**src/rtl/array_sweep_ctrl.sv**
```systemverilog
// array_sweep_ctrl: fills a ROWS x COLS word array over PASSES passes, offering each write on a valid/ready port
module array_sweep_ctrl #(
    parameter int ROWS = 4,
    parameter int COLS = 2,
    parameter int WIDTH = 16,
    parameter int PASSES = 2,
    parameter int PASS_STRIDE = 10,
    parameter int GAP_CYCLES = 1,
    localparam int RW = ROWS > 1 ? $clog2(ROWS) : 1,
    localparam int CW = COLS > 1 ? $clog2(COLS) : 1,
    localparam int PW = PASSES > 1 ? $clog2(PASSES) : 1,
    localparam int FW = ROWS * COLS * WIDTH
) (
    input  logic             clk,
    input  logic             rst,
    input  logic             start,
    input  logic             abort,
    output logic             out_valid,
    input  logic             out_ready,
    output logic [RW-1:0]    out_row,
    output logic [CW-1:0]    out_col,
    output logic [PW-1:0]    out_pass,
    output logic [WIDTH-1:0] out_data,
    output logic [FW-1:0]    a_flat,
    output logic             busy,
    output logic             done
);
    localparam int GW = GAP_CYCLES > 1 ? $clog2(GAP_CYCLES) : 1;
    localparam int AW = WIDTH + 8;
    typedef enum logic [1:0] {IDLE, FILL, GAP, DONE} state_t;
    state_t state, state_d;
    logic [RW-1:0] row, row_d;
    logic [CW-1:0] col, col_d;
    logic [PW-1:0] pass, pass_d;
    logic [GW-1:0] gap, gap_d;
    logic [ROWS-1:0][COLS-1:0][WIDTH-1:0] arr;
    logic [WIDTH-1:0] data_w;
    logic fill, wr, last_col, last_row, last_pass, last_gap;
    assign fill = state == FILL;
    assign last_col = col == CW'(COLS - 1);
    assign last_row = row == RW'(ROWS - 1);
    assign last_pass = pass == PW'(PASSES - 1);
    assign last_gap = gap == GW'(GAP_CYCLES - 1);
    assign data_w = WIDTH'(AW'(row) + AW'(col) + AW'(pass) * AW'(PASS_STRIDE) + AW'(1));
    // abort masks the offer so the consumer never sees a handshake that does not write
    assign out_valid = fill && !abort;
    assign wr = out_valid && out_ready;
    assign out_row = row;
    assign out_col = col;
    assign out_pass = pass;
    assign out_data = fill ? data_w : '0;
    assign a_flat = arr;
    assign busy = state != IDLE;
    assign done = state == DONE && !abort;
    always_comb begin
        state_d = state;
        row_d = row;
        col_d = col;
        pass_d = pass;
        gap_d = gap;
        if (abort && state != IDLE) begin
            state_d = IDLE;
            row_d = '0;
            col_d = '0;
            pass_d = '0;
            gap_d = '0;
        end else begin
            case (state)
                IDLE: begin
                    state_d = start ? FILL : IDLE;
                    row_d = '0;
                    col_d = '0;
                    pass_d = '0;
                    gap_d = '0;
                end
                FILL: if (out_ready) begin
                    col_d = last_col ? '0 : col + 1'b1;
                    row_d = !last_col ? row : last_row ? '0 : row + 1'b1;
                    if (last_col && last_row) begin
                        state_d = last_pass ? DONE : GAP;
                        pass_d = last_pass ? pass : pass + 1'b1;
                        gap_d = '0;
                    end
                end
                GAP: begin
                    state_d = last_gap ? FILL : GAP;
                    gap_d = last_gap ? '0 : gap + 1'b1;
                end
                DONE: begin
                    state_d = IDLE;
                    pass_d = '0;
                end
                default: state_d = IDLE;
            endcase
        end
    end
    always_ff @(posedge clk or posedge rst) begin
        if (rst) begin
            state <= IDLE;
            row <= '0;
            col <= '0;
            pass <= '0;
            gap <= '0;
            arr <= '0;
        end else begin
            state <= state_d;
            row <= row_d;
            col <= col_d;
            pass <= pass_d;
            gap <= gap_d;
            if (wr)
                arr[row][col] <= data_w;
        end
    end
endmodule

```
**config.mk**
```make
export PLATFORM = ihp-sg13g2
export DESIGN_NAME = array_sweep_ctrl
export DESIGN_NICKNAME = d
export VERILOG_FILES = /design/src/rtl/array_sweep_ctrl.sv
export SDC_FILE = /design/constraint.sdc
export NUM_CORES = 1
export LEC_CHECK = 0
export BUFFER_PORTS_ARGS = -buffer_cell sg13g2_buf_2
export CAP_MARGIN = 20
export CORE_UTILIZATION = 44
export DETAILED_ROUTE_END_ITERATION = 10
export MAX_ROUTING_LAYER = Metal4
export PLACE_DENSITY = 0.82
export SLEW_MARGIN = 30
export SYNTH_ARGS = -nofsm -noshare
export SYNTH_HDL_FRONTEND = slang
export SYNTH_SLANG_ARGS = --single-unit
```
**constraint.sdc**
```tcl
create_clock -name clk -period 1.7 [get_ports clk]
set_clock_uncertainty 0.2 [all_clocks]
set_input_delay 0.34 -clock clk [delete_from_list [all_inputs] [get_ports clk]]
set_output_delay 0.34 -clock clk [all_outputs]
set_load 0.02 [all_outputs]
```
---- Word level (Yosys, flattened, before mapping) ----
Cells that the tools add are included.
operators by class
  add/subtract/negate cells ............... 7
  multiply operators ...................... 1
  div/mod/pow operators ................... 0
  magnitude comparators ................... 4
  equal/unequal tests ..................... 7
  shift-type cells ........................ 0
  multiplexer cells ....................... 32
  bitwise gates (word level) .............. 0
  reduce and logical (&&, ||, !) cells .... 19
operators with widths
  cell                                                                           number
  128-bit bitwise mux                                                            1
  32-bit demux with 2-bit select                                                 1
  32-bit two-way mux                                                             1
  16-bit demux with 1-bit select                                                 1
  16-bit two-way mux                                                             1
  2-bit two-way mux                                                              8
  1-bit two-way mux                                                              13
  3-bit AND reduction                                                            3
  2-bit case mux with 4 select lines                                             1
  6-bit by 1-bit adder with 7-bit output (second input constant)                 1
  1-bit logical AND                                                              7
  7-bit two-way mux                                                              1
  3-bit by 5-bit adder with 6-bit output                                         1
  2-bit == test (second input constant)                                          3
  3-bit by 2-bit inequality test with 1-bit output (second input constant)       2
  3-bit nonzero test                                                             2
  1-bit by 3-bit multiplier with 4-bit output (second input constant)            1
  1-bit case mux with 2 select lines                                             2
  2-bit case mux with 2 select lines                                             1
  2-bit AND reduction                                                            2
  4-bit nonzero test                                                             1
  1-bit adder (second input constant)                                            3
  2-bit by 1-bit adder with 3-bit output                                         1
  2-bit by 3-bit less-than comparator with 1-bit output (second input constant)  1
  11 further kinds                                                               11
storage, ports and cells
  bits in registers ....................... 135
  latch bits .............................. 0
  memory bits (writable) .................. 0
  memory bits (read-only) ................. 0
  input bits .............................. 5
  output and inout bits ................... 151
  logic and storage cells ................. 83
  memories ................................ 0

---- Longest topological paths before layout ----
  depth in word-level cells ............... 7
  gate-level depth with buffers ........... 5
  depth with buffers taken out ............ 3

---- Least setup slack after synthesis ----
OpenSTA, ideal clock, no wires.
  path type ............................... reg2out
  start ................................... register pass (netlist: out_pass)
  end ..................................... output port out_data[1]
  arrival ................................. 0.766 ns
  required time ........................... 1.160 ns
  path slack .............................. 0.394 ns
  cell stages (with the launch flop) ...... 5
  buffers on the path ..................... 1
  cell sequence ........................... dfrbpq_1 buf_1 xor2_1 xnor2_1 nor2_1
between the ends
  cells in the longest elaborated chain, start to end .. 4
ends and longest elaborated chain
  item                                         RTL line  RTL
  from (decl)                                  34        logic [PW-1:0] pass, pass_d;
  from (signal assigned)                       109       pass <= pass_d;
  1-bit by 3-bit multiplier with 4-bit output  44        assign data_w = WIDTH'(AW'(row) + AW'(col) + AW'(pass) * AW'(PASS_STRIDE) + AW'(1));
  3-bit by 5-bit adder with 6-bit output       44
  6-bit by 1-bit adder with 7-bit output       44
  7-bit two-way mux                            51        assign out_data = fill ? data_w : '0;
  to (decl)                                    23        output logic [WIDTH-1:0] out_data,
Every way passes these cells.

---- Worst setup path in the final report ----
  start ................................... register state[1]
  end ..................................... output port out_data[2]
between the ends
  cells in the longest elaborated chain, start to end .. 2
ends and longest elaborated chain
  item                                      RTL line  RTL
  from (decl)                               31        state_t state, state_d;
  from (signal assigned)                    106       state <= state_d;
  2-bit by 1-bit == test with 1-bit output  39        assign fill = state == FILL;
  7-bit two-way mux                         51
Every way passes these cells.

==> summary.md <==
| Metric | Value |
|---|---|
| Internal power | between 1 and 1.5 mW |
| # diodes | 0 |
| Routed wl Metal4 | approximately 55 um |
| WL/cell | roughly 26 um |
| Final WL | 8000 um |
| Final setup violating endpoints | 0 |
| Startpoint Class | flip-flop |
| Die ar. | between 0.015 and 0.02 sq mm |
| Gr ovfl total | 0 |
| Gate power share | between 10% and 20% |
| Synth warnings | 1 |
| R2R cell count | 4 |
| DP HPWL | about 6800 um |
| Status | completed |
| CTS tree | done |
| Final Hold Viols | 0 |
| Io pins | 156 |
| DRC | 0 |
| Via-to-Cell Ratio | roughly 4.3 |
| Deepest clock path buffer count | 2 |
| Fmax achieved | about 630 MHz |
| Slew HR | between 80% and 90% |
| Post-synthesis mux area share | a little under a tenth |
| Post-synth cell types | 30 |
| Final min period | 1.59 ns |
| CTS Sinks | 38 |
| Crit-path max FO | 8 |
| Hold Path Depth | 1 |
| RSZ-0062 raised after global routing | false |
| Fillers | ~470 |
| Simple-gate share of the synthesized area | 15.0% |
| Iteration-0 DRC Markers | 66 |
| Leakage power | ~270 nW |
| Die width | between 100 and 150 um |
| Initial Util | 45.5% |
| Layout cell share with drive strength beyond 1 | approximately 21% |
| Part of the Yosys area used for sequential elements | between 40% and 50% |
| P&R area growth vs syn | 15.8% |
| Flops & latches, synth | 38 |
| Post-CTS Setup Inserts | 0 |
| Total GRT Usage | 8.99% |
| Post-CTS Resized | 0 |
| Die H | 128 um |
| Arr. time, crit path | 1.05 ns |
| PwrDens | 416 mW/mm^2 |
| Util after Layout | 52.7% |
| Max-cap violations | 0 |
| Post-synthesis cell area | roughly 0.0038 sq mm |
| Core Area | approximately 0.0084 sq mm |
| Xor/xnor share of the synthesized area | under 10% |
| CTS root buf | buf_4 |
| Post-route ant nets | 0 |
| Register area | between 0.0015 and 0.002 sq mm |
| Setup TNS | 0 ns |
| Via count | about 1300 |
| Max-fanout violation count | 0 |
| Largest family of logic cells by synthesized area | buffers and inverters |
| Sw Ratio | slightly above 20% |
| Peak VDD IR | just over 3 mV |
| Worst-margin pin slew | between 0.2 and 0.3 ns |
| Clk pwr share | a little over a fifth |
| Area of the multi-input gates | about 0.0011 sq mm |
| Metal2 WL | 4430 um |
| Avg Cell Area, Syn | roughly 16 sq um |
| CP Capture Type | output port |
| Slew Viols, Final | 0 |
| Net Sw Power | between 0.3 and 0.4 mW |
| First drt pass iteration count | 4 |
| Nets | about 310 |
| # rows | 24 |
| Htree depth | 3 |
| Largest net degree at the start of global routing | 9 |
| Vias in the first global route | about 1500 |
| # Taps | 0 |
| CTS buffer count | 9 |
| Initial antenna violation count | 0 |
| Setup CP Type | reg2out |
| Synthesized instance count | 245 |
| Port Buf Inserts | 47 |
| RePlAce Congestion | roughly 0.76 |
| First-pass GRT wire length | 11200 um |
| Post-synthesis compound-gate area fraction | 2.04% |
| Clock Latency Late Sink | approximately 0.22 ns |
| Fin crit share | 93.7% |
| Metal3 wire len | between 3000 and 4000 um |
| WP data required | 1.16 ns |
| Hold buffers post-CTS | 0 |
| Hold Crit Class | reg2reg |
| Clock-pin slew on the worst setup and hold paths | approximately 0.04 ns |
| Power share of the sequential group | about 67% |
==> synthesized netlist by cell type <==
master | n | area [sq um]
xor2_1 | 2 | 29.0
a21o_1 | 1 | 12.7
nor2b_1 | 5 | 45.4
dfrbpq_1 | 38 | 1860
xnor2_1 | 1 | 14.5
nand4_1 | 2 | 21.8
nand3_1 | 5 | 45.4
tielo | 1 | 7.26
nor2_1 | 5 | 36.3
a22oi_1 | 1 | 10.8
and4_1 | 1 | 14.5
or3_1 | 2 | 25.4
nor4_2 | 5 | 109
buf_8 | 1 | 23.6
o21ai_1 | 2 | 18.1
nor2b_2 | 1 | 12.7
nand2_1 | 4 | 29.0
nand2b_2 | 1 | 14.5
nand2b_1 | 9 | 81.6
or2_1 | 6 | 54.4
or4_1 | 1 | 14.5
nand3b_1 | 1 | 12.7
nor3_1 | 2 | 18.1
mux2_1 | 20 | 363
inv_1 | 4 | 21.8
a21oi_1 | 4 | 36.3
and2_1 | 3 | 27.2
buf_1 | 112 | 813
and3_1 | 1 | 12.7
buf_2 | 4 | 36.3
==> final cells by class <==
cell class / count / area share [%]
sequential: 38 / 42.0
multi-input combinational: 85 / 23.9
tie: 108 / 17.7
timing repair buffer: 63 / 12.6
clock buffer: 9 / 2.95
inverter: 4 / 0.492
clock inverter: 2 / 0.246
==> cells in the final DEF (no fill, tap or decap), drive strengths merged <==
| master | instances |
|---|---|
| nand2 | 4 |
| buf | 72 |
| nand2b | 10 |
| xnor2 | 1 |
| nor2b | 6 |
| nor2 | 5 |
| or4 | 1 |
| or3 | 2 |
| a21o | 1 |
| nand4 | 2 |
| mux2 | 20 |
| inv | 6 |
| nand3 | 5 |
| or2 | 6 |
| nand3b | 1 |
| a21oi | 4 |
| and4 | 1 |
| o21ai | 2 |
| and3 | 1 |
| nor3 | 2 |
| nor4 | 5 |
| and2 | 3 |
| a22oi | 1 |
| dfrbpq | 38 |
| xor2 | 2 |
| tielo | 108 |
==> power groups by stage <==
stage               logic, mW  clock network, mW  registers (mW)
floorplan               0.205                  0            1.26
global placement        0.196                  0            1.25
detailed placement      0.199                  0            1.25
CTS                     0.200              0.399            1.24
global route            0.230              0.439            1.24
finish                  0.213              0.391            1.24
==> worst max-delay path: stages (launching register included) <==
cell and delay (ns):
dfrbpq_1 0.23, nand2b_2 0.22, buf_1 0.18, a21oi_1 0.09
buf_2 0.12
==> flip-flops by register name (all words and copies together) (netlist names) <==
name / cells
a_flat: 32
out_row: 2
state: 2
out_col: 1
out_pass: 1
==> cells by family after synthesis <==
| kind of cell | count (synthesis) |
|---|---|
| other cells | 1 |
| flops | 38 |
| simple gates | 54 |
| mux | 20 |
| compound gates | 8 |
| xor+xnor | 3 |
| buf+inv | 121 |
==> path summary, 6_finish.rpt <==
kind	startpoint	to	slack [ns]
setup / recovery	state[1]	out_data[2]	0.11
hold / removal	a_flat[16]	a_flat[16]	0.07
setup reg to reg	out_row[1]	a_flat[115]	0.33
hold reg to reg	a_flat[16]	a_flat[16]	0.07
max in group asynchronous	rst	a_flat[3]	0.64
min in group asynchronous	rst	a_flat[97]	0.24
==> per-layer routing <==
| layer | track usage (%) | up-vias | share of wire, % |
|---|---|---|---|
| Metal1 | - | 739 | - |
| Metal2 | 16.6 | 589 | 55 |
| Metal3 | 10.0 | 7 | 44 |
| Metal4 | 0 | 0 | 0.69 |
| Metal5 | - | - | 0 |
==> metrics by stage <==
stage | cells | worst slack, ns | total power [mW] | area, sq um | hold WS (ns)
after global routing | 309 | 0.00621 | 1.91 | 4430 | 0.0847
after floorplan | 352 | 0.291 | 1.46 | 4600 | 0.118
after global placement | 298 | 0.318 | 1.45 | 4290 | 0.0655
after CTS | 309 | 0.109 | 1.84 | 4430 | 0.0779
final | 309 | 0.108 | 1.84 | 4430 | 0.0747
after detailed placement | 298 | 0.280 | 1.45 | 4290 | 0.0658
Note: power is estimated with default switching activity, not from simulation.
